File: src/rtl/pipe_wb_stage.sv
// MEM->WB pipeline register chain with per-stage valid, stall/flush control,
// write-back data select, WB->ID forwarding compare and a retire counter.
// Only the last stage is visible at the ports; intermediate stages never forward.
module pipe_wb_stage #(
   parameter int unsigned DATA_W  = 32,
   parameter int unsigned RN_W    = 5,
   parameter int unsigned STAGES  = 1,
   parameter int unsigned CNT_W   = 16,
   parameter bit          ZERO_RN = 1'b1
) (
   input  logic              clock,
   input  logic              resetn,
   input  logic              stall,
   input  logic              flush,
   input  logic              in_valid,
   input  logic              in_wreg,
   input  logic              in_m2reg,
   input  logic [DATA_W-1:0] in_mo,
   input  logic [DATA_W-1:0] in_alu,
   input  logic [RN_W-1:0]   in_rn,
   input  logic [RN_W-1:0]   q_rs,
   input  logic [RN_W-1:0]   q_rt,
   output logic              out_valid,
   output logic              out_wreg,
   output logic              out_m2reg,
   output logic [DATA_W-1:0] out_mo,
   output logic [DATA_W-1:0] out_alu,
   output logic [RN_W-1:0]   out_rn,
   output logic [DATA_W-1:0] out_wdata,
   output logic              fwd_rs_hit,
   output logic              fwd_rt_hit,
   output logic [CNT_W-1:0]  retire_cnt
);

   localparam int unsigned LAST = STAGES - 1;

   logic [STAGES-1:0]             valid_q, valid_d;
   logic [STAGES-1:0]             wreg_q,  wreg_d;
   logic [STAGES-1:0]             m2reg_q, m2reg_d;
   logic [STAGES-1:0][DATA_W-1:0] mo_q,    mo_d;
   logic [STAGES-1:0][DATA_W-1:0] alu_q,   alu_d;
   logic [STAGES-1:0][RN_W-1:0]   rn_q,    rn_d;
   logic [CNT_W-1:0]              cnt_q,   cnt_d;

   // Next-state of the chain: flush clears control bits only, stall holds, otherwise shift.
   // A bubble still captures its data fields but never carries wreg/m2reg.
   always_comb begin
      valid_d = valid_q;
      wreg_d  = wreg_q;
      m2reg_d = m2reg_q;
      mo_d    = mo_q;
      alu_d   = alu_q;
      rn_d    = rn_q;
      if (flush) begin
         valid_d = '0;
         wreg_d  = '0;
         m2reg_d = '0;
      end else if (!stall) begin
         for (int k = 1; k < STAGES; k++) begin
            valid_d[k] = valid_q[k-1];
            wreg_d[k]  = wreg_q[k-1];
            m2reg_d[k] = m2reg_q[k-1];
            mo_d[k]    = mo_q[k-1];
            alu_d[k]   = alu_q[k-1];
            rn_d[k]    = rn_q[k-1];
         end
         valid_d[0] = in_valid;
         wreg_d[0]  = in_valid & in_wreg;
         m2reg_d[0] = in_valid & in_m2reg;
         mo_d[0]    = in_mo;
         alu_d[0]   = in_alu;
         rn_d[0]    = in_rn;
      end
   end

   // Stage registers; reset drops everything in flight.
   always_ff @(posedge clock or negedge resetn) begin
      if (!resetn) begin
         valid_q <= '0;
         wreg_q  <= '0;
         m2reg_q <= '0;
         mo_q    <= '0;
         alu_q   <= '0;
         rn_q    <= '0;
      end else begin
         valid_q <= valid_d;
         wreg_q  <= wreg_d;
         m2reg_q <= m2reg_d;
         mo_q    <= mo_d;
         alu_q   <= alu_d;
         rn_q    <= rn_d;
      end
   end

   // A last-stage entry retires whenever the chain is not stalled, even if flushed,
   // because it was already presented to the register file that cycle.
   always_comb begin
      cnt_d = cnt_q;
      if (valid_q[LAST] && !stall) cnt_d = cnt_q + CNT_W'(1);
   end

   // Retire counter, wraps naturally.
   always_ff @(posedge clock or negedge resetn) begin
      if (!resetn) cnt_q <= '0;
      else         cnt_q <= cnt_d;
   end

   assign out_valid  = valid_q[LAST];
   assign out_m2reg  = m2reg_q[LAST];
   assign out_mo     = mo_q[LAST];
   assign out_alu    = alu_q[LAST];
   assign out_rn     = rn_q[LAST];
   assign out_wdata  = m2reg_q[LAST] ? mo_q[LAST] : alu_q[LAST];
   assign out_wreg   = valid_q[LAST] & wreg_q[LAST] & ~(ZERO_RN & (rn_q[LAST] == '0));
   assign fwd_rs_hit = out_wreg & (rn_q[LAST] == q_rs) & ~(ZERO_RN & (q_rs == '0));
   assign fwd_rt_hit = out_wreg & (rn_q[LAST] == q_rt) & ~(ZERO_RN & (q_rt == '0));
   assign retire_cnt = cnt_q;

endmodule

File: config.mk
export PLATFORM = asap7
export DESIGN_NAME = pipe_wb_stage
export DESIGN_NICKNAME = d
export VERILOG_FILES = /design/src/rtl/pipe_wb_stage.sv
export SDC_FILE = /design/constraint.sdc
export NUM_CORES = 1
export LEC_CHECK = 0
export ABC_CLOCK_PERIOD_IN_PS = 482
export BUFFER_PORTS_ARGS = -buffer_cell BUFx2_ASAP7_75t_R
export CAP_MARGIN = 10
export CELL_PAD_IN_SITES_DETAIL_PLACEMENT = 2
export CELL_PAD_IN_SITES_GLOBAL_PLACEMENT = 2
export CORE_MARGIN = 1
export CORE_UTILIZATION = 30
export CORNER = WC
export DETAILED_ROUTE_END_ITERATION = 8
export HOLD_SLACK_MARGIN = 15.0
export PLACE_DENSITY = 0.8
export SETUP_SLACK_MARGIN = 20.0
export SLEW_MARGIN = 20
export SYNTH_ARGS = -nofsm -noshare
export SYNTH_HDL_FRONTEND = slang
export SYNTH_SLANG_ARGS = --single-unit
File: constraint.sdc
# times in ps, capacitances in fF
create_clock -name clock -period 482 [get_ports clock]
set_clock_uncertainty 20 [all_clocks]
set_input_delay 72.3 -clock clock [delete_from_list [all_inputs] [get_ports clock]]
set_output_delay 72.3 -clock clock [all_outputs]
set_load 5 [all_outputs]
File: asap7_excerpts/config.mk
# Excerpt of asap7/config.mk
# A value set with ?= is a default, which the design's own settings replace.
export DONT_USE_CELLS          = *x1p*_ASAP7* *xp*_ASAP7*
export DONT_USE_CELLS          += SDF* ICG*
export MIN_ROUTING_LAYER       ?= M2
export MIN_CLK_ROUTING_LAYER   ?= M4
export MAX_ROUTING_LAYER       ?= M7
File: asap7_excerpts/tech.lef
# Excerpt of asap7/lef/asap7_tech_1x_201209.lef
LAYER M1
  TYPE ROUTING ;
  DIRECTION VERTICAL ;
  PITCH 0.036 ;
  WIDTH 0.018 ;
END M1
LAYER M2
  TYPE ROUTING ;
  DIRECTION HORIZONTAL ;
  WIDTH 0.018 ;
  PITCH 0.045 0.036 ;
END M2
LAYER M3
  TYPE ROUTING ;
  DIRECTION VERTICAL ;
  PITCH 0.036 ;
  WIDTH 0.018 ;
END M3
LAYER M4
  TYPE ROUTING ;
  DIRECTION HORIZONTAL ;
  PITCH 0.048 ;
  WIDTH 0.024 ;
END M4
LAYER M5
  TYPE ROUTING ;
  DIRECTION VERTICAL ;
  PITCH 0.048 ;
  WIDTH 0.024 ;
END M5
LAYER M6
  TYPE ROUTING ;
  DIRECTION HORIZONTAL ;
  PITCH 0.064 ;
  WIDTH 0.032 ;
END M6
LAYER M7
  TYPE ROUTING ;
  DIRECTION VERTICAL ;
  PITCH 0.064 ;
  WIDTH 0.032 ;
  TYPE ROUTING ;
  DIRECTION VERTICAL ;
END M7
# Excerpt of asap7/lef/asap7sc7p5t_28_R_1x_220121a.lef
SITE asap7sc7p5t
  CLASS CORE ;
  SIZE 0.054 BY 0.270 ;
END asap7sc7p5t
File: asap7_excerpts/setRC.tcl
# Excerpt of asap7/setRC.tcl
# Resistance in kohm and capacitance in fF, per um of wire. Final timing uses extracted values instead.
set_layer_rc -layer M2 -resistance 4.62311E-02 -capacitance 1.84542E-01
set_layer_rc -layer M3 -resistance 3.63251E-02 -capacitance 1.53955E-01
set_layer_rc -layer M4 -resistance 2.03083E-02 -capacitance 1.89434E-01
set_layer_rc -layer M5 -resistance 1.93005E-02 -capacitance 1.71593E-01
set_layer_rc -layer M6 -resistance 1.18619E-02 -capacitance 1.76146E-01
set_layer_rc -layer M7 -resistance 1.25311E-02 -capacitance 1.47030E-01
set_wire_rc -signal -resistance 3.23151E-02 -capacitance 1.73323E-01
set_wire_rc -clock -resistance 5.13971E-02 -capacitance 1.44549E-01
File: asap7_excerpts/cells.lib
/* Parts of the Liberty data used for synthesis and timing (excerpt, values as in the source).
   Cells: for some kinds of gate, the type with the most instances after synthesis of the first run.
   Some cells of the worst setup path after synthesis of the first run are included. Some of that
   path's arcs have their delay table, in full. Units and nominal conditions, the same in each file,
   are given once. Other cells, attributes and tables are omitted. */
/* asap7/lib/NLDM/asap7sc7p5t_AO_RVT_SS_nldm_211120.lib.gz */
library (asap7sc7p5t_AO_RVT_SS_nldm_211120) {
  delay_model : table_lookup;
  capacitive_load_unit (1,ff);
  leakage_power_unit : "1pW";
  time_unit : "1ps";
  voltage_unit : "1V";
  input_threshold_pct_fall : 50;
  input_threshold_pct_rise : 50;
  nom_temperature : 100;
  nom_voltage : 0.63;
  output_threshold_pct_fall : 50;
  output_threshold_pct_rise : 50;
  slew_lower_threshold_pct_fall : 10;
  slew_lower_threshold_pct_rise : 10;
  slew_upper_threshold_pct_fall : 90;
  slew_upper_threshold_pct_rise : 90;
  operating_conditions (PVT_0P63V_100C) {
    process : 1;
    temperature : 100;
    voltage : 0.63;
  }
  cell (AO21x1_ASAP7_75t_R) {
    area : 0.08748;
    leakage_power () {
      value : 1595.57;
    }
    pin (Y) {
      direction : output;
      function : "(A1 * A2) + (B)";
    }
    pin (A1) {
      direction : input;
      capacitance : 0.514506;
      rise_capacitance : 0.514506;
      fall_capacitance : 0.50706;
    }
    pin (A2) {
      direction : input;
      capacitance : 0.528252;
      rise_capacitance : 0.528014;
      fall_capacitance : 0.528252;
    }
    pin (B) {
      direction : input;
      capacitance : 0.529141;
      rise_capacitance : 0.525341;
      fall_capacitance : 0.529141;
    }
  }
}
/* asap7/lib/NLDM/asap7sc7p5t_INVBUF_RVT_SS_nldm_220122.lib.gz */
library (asap7sc7p5t_INVBUF_RVT_SS_nldm_211120) {
  cell (INVx1_ASAP7_75t_R) {
    area : 0.04374;
    leakage_power () {
      value : 707.158;
    }
    pin (Y) {
      direction : output;
      function : "!A";
    }
    pin (A) {
      direction : input;
      capacitance : 0.578766;
      rise_capacitance : 0.578766;
      fall_capacitance : 0.578112;
    }
  }
}
/* asap7/lib/NLDM/asap7sc7p5t_OA_RVT_SS_nldm_211120.lib.gz */
library (asap7sc7p5t_OA_RVT_SS_nldm_211120) {
  lu_table_template (delay_template_7x7_x1) {
    variable_1 : input_net_transition;
    variable_2 : total_output_net_capacitance;
  }
  cell (OA211x2_ASAP7_75t_R) {
    area : 0.11664;
    pin (Y) {
      direction : output;
      function : "(A1 * B * C) + (A2 * B * C)";
      timing () {
        related_pin : "A2";
        timing_sense : positive_unate;
        timing_type : combinational;
        cell_rise (delay_template_7x7_x1) {
          index_1 ("5, 10, 20, 40, 80, 160, 320");
          index_2 ("1.44, 2.88, 5.76, 11.52, 23.04, 46.08, 92.16");
          values ( \
            "37.2844, 43.7591, 54.6589, 74.1348, 111.435, 185.298, 332.682", \
            "38.6386, 45.1171, 56.013, 75.4973, 112.799, 186.667, 334.032", \
            "41.541, 48.0157, 58.9054, 78.4, 115.705, 189.584, 336.954", \
            "47.8231, 54.2805, 65.1626, 84.6515, 121.968, 195.848, 343.224", \
            "58.3375, 64.9339, 75.8598, 95.3524, 132.721, 206.547, 353.871", \
            "72.3161, 79.0523, 90.2397, 109.89, 147.56, 221.516, 368.843", \
            "91.0032, 98.3797, 109.835, 129.669, 167.146, 241.379, 388.786" \
          );
        }
      }
    }
    pin (A1) {
      direction : input;
      capacitance : 0.452518;
      rise_capacitance : 0.450054;
      fall_capacitance : 0.452518;
    }
    pin (A2) {
      direction : input;
      capacitance : 0.481403;
      rise_capacitance : 0.481403;
      fall_capacitance : 0.480953;
    }
    pin (B) {
      direction : input;
      capacitance : 0.364942;
      rise_capacitance : 0.364942;
      fall_capacitance : 0.359935;
    }
    pin (C) {
      direction : input;
      capacitance : 0.375156;
      rise_capacitance : 0.375156;
      fall_capacitance : 0.368269;
    }
  }
}
/* asap7/lib/NLDM/asap7sc7p5t_SEQ_RVT_SS_nldm_220123.lib */
library (asap7sc7p5t_SEQ_RVT_SS_nldm_220123) {
  cell (DFFASRHQNx1_ASAP7_75t_R) {
    area : 0.37908;
    leakage_power () {
      value : 4004.39;
    }
    pin (QN) {
      direction : output;
      function : "IQN";
    }
    pin (CLK) {
      direction : input;
      capacitance : 0.433982;
      rise_capacitance : 0.433982;
      fall_capacitance : 0.433396;
    }
    pin (D) {
      direction : input;
      capacitance : 0.527811;
      rise_capacitance : 0.527811;
      fall_capacitance : 0.521693;
    }
    pin (RESETN) {
      direction : input;
      capacitance : 0.704025;
      rise_capacitance : 0.704025;
      fall_capacitance : 0.701066;
    }
    pin (SETN) {
      direction : input;
      capacitance : 1.02641;
      rise_capacitance : 1.02641;
      fall_capacitance : 1.0259;
    }
    ff (IQN,IQNN) {
      clear : "!SETN";
      clocked_on : "CLK";
      next_state : "!D";
      preset : "!RESETN";
    }
  }
}
/* asap7/lib/NLDM/asap7sc7p5t_SIMPLE_RVT_SS_nldm_211120.lib.gz */
library (asap7sc7p5t_SIMPLE_RVT_SS_nldm_211120) {
  lu_table_template (delay_template_7x7_x1) {
    variable_1 : input_net_transition;
    variable_2 : total_output_net_capacitance;
  }
  cell (AND4x1_ASAP7_75t_R) {
    area : 0.10206;
    pin (Y) {
      direction : output;
      function : "(A * B * C * D)";
      timing () {
        related_pin : "A";
        timing_sense : positive_unate;
        timing_type : combinational;
        cell_rise (delay_template_7x7_x1) {
          index_1 ("5, 10, 20, 40, 80, 160, 320");
          index_2 ("0.72, 1.44, 2.88, 5.76, 11.52, 23.04, 46.08");
          values ( \
            "39.1827, 45.6972, 56.7521, 76.3019, 113.617, 187.394, 334.621", \
            "40.2212, 46.7125, 57.6849, 77.281, 114.573, 188.429, 335.688", \
            "42.5681, 49.0651, 60.0527, 79.6205, 116.932, 190.724, 337.971", \
            "48.3751, 54.798, 65.6762, 85.3369, 122.654, 196.459, 343.713", \
            "58.105, 64.7437, 75.8849, 95.6346, 132.991, 206.779, 354.038", \
            "72.2912, 79.0489, 90.3428, 110.187, 148.354, 222.129, 369.276", \
            "93.3918, 100.515, 112.185, 132.275, 170.08, 244.746, 392.449" \
          );
        }
      }
    }
    pin (A) {
      direction : input;
      capacitance : 0.553061;
      rise_capacitance : 0.552403;
      fall_capacitance : 0.553061;
    }
    pin (B) {
      direction : input;
      capacitance : 0.510941;
      rise_capacitance : 0.510941;
      fall_capacitance : 0.502132;
    }
    pin (C) {
      direction : input;
      capacitance : 0.507309;
      rise_capacitance : 0.507309;
      fall_capacitance : 0.496968;
    }
    pin (D) {
      direction : input;
      capacitance : 0.526481;
      rise_capacitance : 0.526481;
      fall_capacitance : 0.514802;
    }
  }
  cell (NOR2x1_ASAP7_75t_R) {
    area : 0.08748;
    leakage_power () {
      value : 1352.53;
    }
    pin (Y) {
      direction : output;
      function : "(!A * !B)";
    }
    pin (A) {
      direction : input;
      capacitance : 0.940205;
      rise_capacitance : 0.913092;
      fall_capacitance : 0.940205;
    }
    pin (B) {
      direction : input;
      capacitance : 0.955654;
      rise_capacitance : 0.955654;
      fall_capacitance : 0.953931;
    }
  }
}
=== Word-level counts from Yosys, hierarchy flattened ===
Index checks and enable logic that the tools add are counted.

* Flip-flop bits (word level): 88
* Latch bits: 0
* Memory bits (writable): 0
* Memory bits (read-only): 0
* Input port bits: 86
* Output and inout bits: 122
* Memories: 0

* Add/sub/neg operators: 1
* Multiply operators: 0
* Divide/modulo/power cells: 0
* $lt $le $gt $ge: 0
* Eq/ne operators: 3
* Shift-type cells: 0
* Multiplexer cells: 7
* Bitwise logic cells: 13
* Reductions and logical operators: 6

{| class="wikitable"
|+ Operator list
! cell !! number
|-
| two-way mux 32 bit || 1
|-
| adder 16 x 1 -> 16 bit, second input constant || 1
|-
| logical NOT 5 bit || 3
|-
| equality test 5 bit || 2
|-
| AND 1 bit || 8
|-
| two-way mux 1 bit || 6
|-
| inverter 1 bit || 5
|-
| != test 2 x 1 -> 1 bit, second input constant || 1
|-
| AND reduction 2 bit || 1
|-
| logical AND 1 bit || 1
|-
| logical NOT 1 bit || 1
|}

=== Depth between registers and ports, before layout ===
Gate-level depths: netlist of the first run.

* Depth after elaboration: 5
* Gate-level depth with buffers: 6

=== Worst setup path after synthesis of the first run ===
Ideal clock, no wire load.

* Path type: flip-flop to output port
* Start: register rn_q (netlist bit out_rn[2])
* End: output port fwd_rs_hit
* Data arrival time: 372.0 ps
* Slack: 17.7 ps
* Stages on the path, launching flop included: 6
* Path buffers: 1
* Cells stage by stage: DFFASRHQNx1 -> INVx1 -> OR4x1 -> OA211x2 -> BUFx2 -> AND4x1

* Cells in the longest elaborated chain, start to end: 5
* Elaborated cells on any way between the ends: 6
* Classes of those cells: eq/ne (1); bitwise (4); reduce/logical (1)

{| class="wikitable"
|+ Ends and longest elaborated chain
! what !! line !! RTL
|-
| start: declaration || 42 || <nowiki>logic [STAGES-1:0][RN_W-1:0] rn_q, rn_d;</nowiki>
|-
| start signal: assignment || 91 || <nowiki>rn_q <= rn_d;</nowiki>
|-
| logical NOT 5 bit || 114 || <nowiki>assign out_wreg = valid_q[LAST] & wreg_q[LAST] & ~(ZERO_RN & (rn_q[LAST] == '0));</nowiki>
|-
| inverter 1 bit || 114 ||
|-
| AND 1 bit || 114 ||
|-
| named net out_wreg || 24 || <nowiki>output logic out_wreg,</nowiki>
|-
| AND 1 bit (2 in series) || 115 || <nowiki>assign fwd_rs_hit = out_wreg & (rn_q[LAST] == q_rs) & ~(ZERO_RN & (q_rs == '0));</nowiki>
|-
| end: declaration || 30 || <nowiki>output logic fwd_rs_hit,</nowiki>
|}

The timed path passes the listed nets, and every way through them passes these cells.

=== Worst setup path in the final report of the first run ===
* Start: register rn_q (netlist bit out_rn[0])
* End: output port fwd_rt_hit

* Cells in the longest elaborated chain, start to end: 5
* Elaborated cells on any way between the ends: 6
* Classes of those cells: eq/ne (1); bitwise (4); reduce/logical (1)

{| class="wikitable"
|+ Ends and longest elaborated chain
! what !! line !! RTL
|-
| logical NOT 5 bit || 114 ||
|-
| inverter 1 bit || 114 ||
|-
| AND 1 bit || 114 ||
|-
| AND 1 bit * (2 in series) || 116 || <nowiki>assign fwd_rt_hit = out_wreg & (rn_q[LAST] == q_rt) & ~(ZERO_RN & (q_rt == '0));</nowiki>
|-
| end: declaration || 31 || <nowiki>output logic fwd_rt_hit,</nowiki>
|}

Mark *: on every way between the ends. The rest lies on a longest branch, timed or not.

=== The excerpt's cells in the synthesized netlist of the first run ===
{| class="wikitable"
|+ Cells by type
! cell !! number !! total area (sq um)
|-
| INVx1 || 89 || 3.893
|-
| DFFASRHQNx1 || 88 || 33.359
|-
| NOR2x1 || 73 || 6.386
|-
| AO21x1 || 70 || 6.124
|-
| AND4x1 || 2 || 0.204
|-
| OA211x2 || 1 || 0.117
|-
| other types (19) || 141 || 14.551
|-
| all cells || 464 || 64.633
|}

=== Slew, load and delay along the worst setup path after synthesis of the first run ===
Ideal clock, no wire load.

* Path type: flip-flop to output port
* Launch clock arrival: 0.0 ps

{| class="wikitable"
|+ Arc by arc
! cell !! pins !! transitions !! input transition (ps) !! fanout !! output load (fF) !! cell delay (ps)
|-
| DFFASRHQNx1 || CLK->QN || rise->fall || 0.0 || 4 || 3.21 || 104.4
|-
| INVx1 || A->Y || fall->rise || 63.2 || 2 || 5.52 || 62.5
|-
| OR4x1 || D->Y || rise->rise || 88.8 || 1 || 0.48 || 41.6
|-
| OA211x2 || A2->Y || rise->rise || 15.1 || 1 || 0.51 || 35.9
|-
| BUFx2 || A->Y || rise->rise || 18.1 || 3 || 6.10 || 45.3
|-
| AND4x1 || A->Y || rise->rise || 48.7 || 1 || 5.00 || 82.4
|}

* Data arrival time: 372.0 ps
* Required time: 389.7 ps
* Slack: 17.7 ps

==> impl_metrics.yaml, run 1 <==
setup_path:
  rrSetupSlack_ps: 47
  cp-endpoint: "fwd_rt_hit"
  cp.arrival_ps: 421
  cp_max_fo: 3
  rr_worst_depth: 4
  timing.rr.start: "retire_cnt[0]"
  end_kind: "primary output"
  r2r_end: "retire_cnt[15]"
  critical_path_required_ps: 390
  slowest_delay_ps: 112
  cp_top_family: "flip-flops"
  cpMaxStageDelayCell: "DFFASRHQNx1"
  crit_top_cell: "BUFx3"
  worstSetupStartpointType: "flop"
  startpoint: "out_rn[0]"
  worst-path-stages: 5
  criticalPathCategory: "flop to primary output"
  crit_chain: "BUFx3, XOR2x2, AND3x1, AND4x1, BUFx3"
  cp_num_buf_inv: 2
cts:
  tritoncts: "done"
  htreeDepth: 3
  ctsLongestPathBuffers: 2
  clock-sinks: 88
  cts_made_buffers: 9
  clock_latency_ps: 97
  clk_pin_slew_ps: 44
  cts_root_buf: "BUFx4"
detailed_routing:
  first_iter_violations: 109
  drc: 0
  wl_m2_um: 828
  routed_via_density: 5.83
  ant_nets: 0
  dr_total_vias: 6041
  wire_per_inst_um: 2.31
  wl_m3_um: 1250
  dr.pass1.iters: 3
  routed_wirelength_um: 2400
  top_layer: "M5"
  m4_length_um: 226
sta:
  fmax_mhz: 1950
  setup_viol: 28
  fin_crit_ps: 513
  min_period_over_period_pct: 106
  finalWorstSetupSlack_ps: -31.2
  hold_violations: 0
  slew_headroom_pct: 50.9
  rsz0062_at_grt: "true"
  maxSlewViolCount: 0
  tightest_slew_ps: 157
  timing.hold.ws_ps: 20.9
placement:
  port_buffers: 207
  place.gp.congestion: 0.540
  dp_hpwl_um: 1420
  place_inst: 849
synth:
  ys.flop_type: "DFFASRHQNx1"
  synthDominantCellAreaShare_pct: 51.6
  syn_area_um2: 64.6
  syn_area_per_cell_um2: 0.139
  synth-seq-cells: 88
  synth.distinct_cells: 25
  seq_area_frac_synth_pct: 51.6
  yosysWarnings: 1
  synth_area_leaders: "DFFASRHQNx1 (52%), NOR2x1 (9.9%), AO21x1 (9.5%)"
  async_flop_share_pct: 100
  yosysTopAreaCell: "DFFASRHQNx1"
  synthesis.instances: 464
  synth_commonest_cells: "INVx1 (89), DFFASRHQNx1 (88), NOR2x1 (73)"
  synth_most_common_cell: "INVx1"
die:
  die-area_um2: 278
  initial_core_util_pct: 30.3
  core_um2: 213
  pin_count: 208
  die_h_um: 16.7
  fp-row-count: 54
  die_x_um: 16.7
global_route:
  grt-ovfl-total: 0
  grt_pass1_wl_um: 3670
  grt_max_degree: 60
  grt_usage_pct: 10.5
  grt_pass1_vias: 6344
cells_and_area:
  nNetsFinal: 1009
  final_cell_count_no_fill: 1036
  drive_above_1_share_pct: 52.7
  areaGrowthSynthToFinish_pct: 63.7
  antenna-diode-count: 0
  fill_cells: 1495
job:
  maxCapViolCount: 0
run_status:
  violations: "setup timing"
  status: "finished, violations left"
pwr:
  p_leak_uw: 1.11
  powerDensity_mw_per_mm2: 5170
  total_power_uw: 547
  vdd_drop_max_uv: 1440
worst_hold_path:
  hp-class: "input port to flop"
==> sequential cells by signal, indices dropped and copies added, names as in the netlist <==
register / count
out_m2reg: 1
out_alu: 32
out_mo: 32
wreg_q: 1
out_rn: 5
out_valid: 1
retire_cnt: 16
==> how the worst min path moves through the flow <==
stage               cells after the start         end  slack [ps]     start
floorplan                               0  out_alu[0]          24    resetn
global placement                        2   out_valid          85     flush
detailed placement                      2      wreg_q          85     flush
CTS                                     4   out_m2reg          16  in_valid
global route                            4   out_m2reg          17  in_valid
finish                                  4   out_m2reg          21  in_valid
==> metrics by stage <==
| step | setup TNS, ps | setup slack, ps | instance area, um^2 | utilization [%] |
|---|---|---|---|---|
| after global routing | -769 | -41.8 | 106 | 49.6 |
| after floorplan | 0 | 20.5 | 68.5 | - |
| after global placement | 0 | 41.2 | 85.6 | 40.1 |
| final | -250 | -31.2 | 106 | 49.6 |
| after CTS | -217 | -26.3 | 104 | 48.8 |
| after detailed placement | 0 | 35.6 | 85.6 | 40.1 |
==> layout make-up <==
cell class,instances,area (um^2),share of cell area (%)
clock inverter,7,0.685,0.648
multi-input combinational,261,26.7,25.2
clock buffer,9,0.919,0.868
inverter,89,3.94,3.72
tap,108,3.15,2.98
tie,88,3.85,3.64
timing repair buffer,386,33.3,31.4
sequential,88,33.4,31.5
==> power by group <==
group          internal (uW)  switching (uW)  leakage, uW  total, uW
sequential               167            26.6        0.207        194
combinational            117             136        0.878        255
clock                   33.5            65.1       0.0265       98.6
total                    318             228         1.11        547
==> cell families after synthesis <==
| kind of cell | share of synthesized area [%] |
|---|---|
| xor gates and xnor gates | 5.28 |
| DFF | 51.6 |
| and+or+nand+nor | 17.9 |
| AOI/OAI and AO/OA | 16.1 |
| buffers and inverters | 9.07 |
| other | 0.0677 |
==> layer usage <==
| metal | track usage, % | up-vias |
|---|---|---|
| M2 | 21.1 | 3318 |
| M5 | 3.11 | 0 |
| M1 | - | 2244 |
| M7 | 0 | - |
| M4 | 3.85 | 107 |
| M3 | 23.0 | 372 |
| M6 | 0 | 0 |
==> placed cells by master (no fill, tap or decap), drive strengths merged, types with 6 or more instances in the layout <==
master     synthesis  layout
AND2               6       6
AO21              70      70
BUF               25     395
DFFASRHQN         88      88
INV               89      96
NAND2             32      32
NOR2              73      73
OA21              32      32
OR3                6       6
OR4                7       7
TIEHI              1      88
XNOR2             11      11
XOR2              10      10
==> repair_timing <==
item	in CTS	in global routing
setup buffers	13	1
pin swaps	9	5
gates cloned	6	0
hold buffers	148	1
endpoints found under the setup margin	36	37
resized for setup	150	24
endpoints found under the hold margin	106	8
==> worst min-delay path, delay by kind of cell <==
kind                   cells  cell delay [ps]
buffers and inverters      1               23
AO/OA/AOI/OAI              1               18
AND/OR/NAND/NOR            2               52
No activity file was read; power rests on OpenSTA's default activity.
==> run 2, diff against run 1 <==
--- a/config.mk
+++ b/config.mk
@@ -5,8 +5,7 @@
 export SDC_FILE = /design/constraint.sdc
 export NUM_CORES = 1
 export LEC_CHECK = 0
-export ABC_CLOCK_PERIOD_IN_PS = 482
-export BUFFER_PORTS_ARGS = -buffer_cell BUFx2_ASAP7_75t_R
+export ABC_CLOCK_PERIOD_IN_PS = 480
 export CAP_MARGIN = 10
 export CELL_PAD_IN_SITES_DETAIL_PLACEMENT = 2
 export CELL_PAD_IN_SITES_GLOBAL_PLACEMENT = 2
@@ -14,8 +13,9 @@
 export CORE_UTILIZATION = 30
 export CORNER = WC
 export DETAILED_ROUTE_END_ITERATION = 8
+export DONT_BUFFER_PORTS = 1
 export HOLD_SLACK_MARGIN = 15.0
-export PLACE_DENSITY = 0.8
+export PLACE_DENSITY = 0.66
 export SETUP_SLACK_MARGIN = 20.0
 export SLEW_MARGIN = 20
 export SYNTH_ARGS = -nofsm -noshare
==> constraint.sdc (replaced) <==
# times in ps, capacitances in fF
create_clock -name clock -period 480 [get_ports clock]
set_clock_uncertainty 20 [all_clocks]
set_input_delay 72 -clock clock [delete_from_list [all_inputs] [get_ports clock]]
set_output_delay 72 -clock clock [all_outputs]
set_load 5 [all_outputs]
==> impl_metrics.yaml, run 2 (synthesis results as in run 1) <==
setup_path:
  criticalPathCategory: "flop to primary output"
  critical_path_required_ps: 388
  slowest_delay_ps: 120
  cp_max_fo: 4
  cp.arrival_ps: 400
  cpMaxStageDelayCell: "DFFASRHQNx1"
  crit_chain: "INVx2, OR4x1, OA211x2, AND4x2"
  end_kind: "primary output"
  worstSetupStartpointType: "flop"
sta:
  tns_ps: -26.4
  finalWorstSetupSlack_ps: -12.3
  hold_violations: 0
  rsz0062_at_grt: "true"
  maxSlewViolCount: 0
  fmax_mhz: 2030
  min_period_over_period_pct: 103
  tightest_slew_ps: 206
  slew_headroom_pct: 35.7
  setup_viol: 3
  fin_crit_ps: 492
detailed_routing:
  routed_via_density: 5.96
  dr_total_vias: 5371
  wire_per_inst_um: 2.33
  routed_wirelength_um: 2100
  dr.pass1.iters: 2
  first_iter_violations: 97
  m4_length_um: 235
  wl_m2_um: 678
  ant_nets: 0
  wl_m3_um: 1060
  drc: 0
cells_and_area:
  areaGrowthSynthToFinish_pct: 44.2
  nNetsFinal: 874
  layout_commonest_cell: "BUFx2"
  antenna-diode-count: 0
  final_cell_mix: "BUFx2 (235), DFFASRHQNx1 (88), TIEHIx1 (88), INVx1 (86), NOR2x1 (73)"
  drive_above_1_share_pct: 45.5
placement:
  dp_hpwl_um: 1240
  place.gp.congestion: 0.542
  port_buffers: 0
die:
  pin_count: 208
  initial_core_util_pct: 30.3
  die_h_um: 16.7
  core_um2: 213
  die-area_um2: 278
  die_x_um: 16.7
  fp-row-count: 54
pwr:
  p_leak_uw: 0.880
  total_power_uw: 503
  vdd_drop_max_uv: 1550
  powerDensity_mw_per_mm2: 5400
cts:
  clock_latency_ps: 96
  tritoncts: "done"
  cts_root_buf: "BUFx4"
  htreeDepth: 3
  ctsLongestPathBuffers: 2
  clk_pin_slew_ps: 45
  clock-sinks: 88
  cts_made_buffers: 9
global_route:
  grt_pass1_vias: 5148
  grt_pass1_wl_um: 2840
  grt_max_degree: 89
  grt_usage_pct: 8.10
  grt-ovfl-total: 0
job:
  maxCapViolCount: 0
worst_hold_path:
  hp-class: "input port to asynchronous set/reset pin"
run_status:
  status: "finished, violations left"
  violations: "setup timing"
## run 2: cell types whose count changed in the layout (fill, tap and decap cells not counted), sizes merged
cell     before  now
BUF         395  260
CKINVDC       0    2
INV          96   94
## run 2: layout make-up
class	instances	area, um^2
Fill cell	1384	120
Tie cell	88	3.85
Clock buffer	9	0.919
Timing Repair Buffer	251	19.9
Sequential cell	88	33.4
Tap cell	108	3.15
Clock inverter	7	1.06
Multi-Input combinational cell	261	27.0
Inverter	89	3.94
## run 2: critical path: cells and delay by family (launching register included)
kind | cells | cell delay, ps
compound gates | 1 | 59
buf+inv | 1 | 22
flops | 1 | 120
simple gates | 2 | 103
## run 2: final timing paths
| path | start | end | slack [ps] | depth (start not counted) |
|---|---|---|---|---|
| min in group clock | stall | out_valid | 24 | 4 |
| worst min-delay path | resetn | out_mo[11] | 21 | 3 |
| worst max register to register | retire_cnt[0] | retire_cnt[15] | 48 | 4 |
| worst max-delay path | out_rn[1] | fwd_rt_hit | -12 | 4 |
| max in group asynchronous | resetn | retire_cnt[2] | 341 | 3 |
| worst min register to register | retire_cnt[12] | retire_cnt[13] | 92 | 2 |
## run 2: power by group
part	internal, uW	switching, uW
Clock	33.4	64.9
Combinational	83.5	126
Sequential	168	26.8
Total	284	217
## run 2: through the flow
step	std cells	worst slack, ps	utilization [%]	instance area, um^2	hold WS (ps)
2_1_floorplan	551	20.3	-	68.5	23.8
3_3_place_gp	650	61.3	33.3	71.1	27.3
3_5_place_dp	650	50.9	33.3	71.1	26.5
4_1_cts	814	-14.5	39.9	85.2	-48.6
5_1_grt	901	-28.2	43.7	93.2	17.0
6_report	901	-12.3	43.7	93.2	21.0
## run 2: what timing repair did
| item | in CTS | in global routing |
|---|---|---|
| setup buffers | 7 | 1 |
| pin swaps | 2 | 20 |
| gates cloned | 4 | 0 |
| endpoints found under the setup margin | 30 | 33 |
| hold buffers | 137 | 87 |
| hold endpoints to repair | 162 | 72 |
## run 2: per-layer routing
metal / vias up / track usage [%] / share of wire (%)
M1: 1973 / - / -
M2: 2896 / 16.1 / 32
M3: 368 / 16.2 / 51
M4: 132 / 4.08 / 11
M5: 2 / 3.43 / 5.7
M6: 0 / 0 / 0
M7: - / 0 / 0
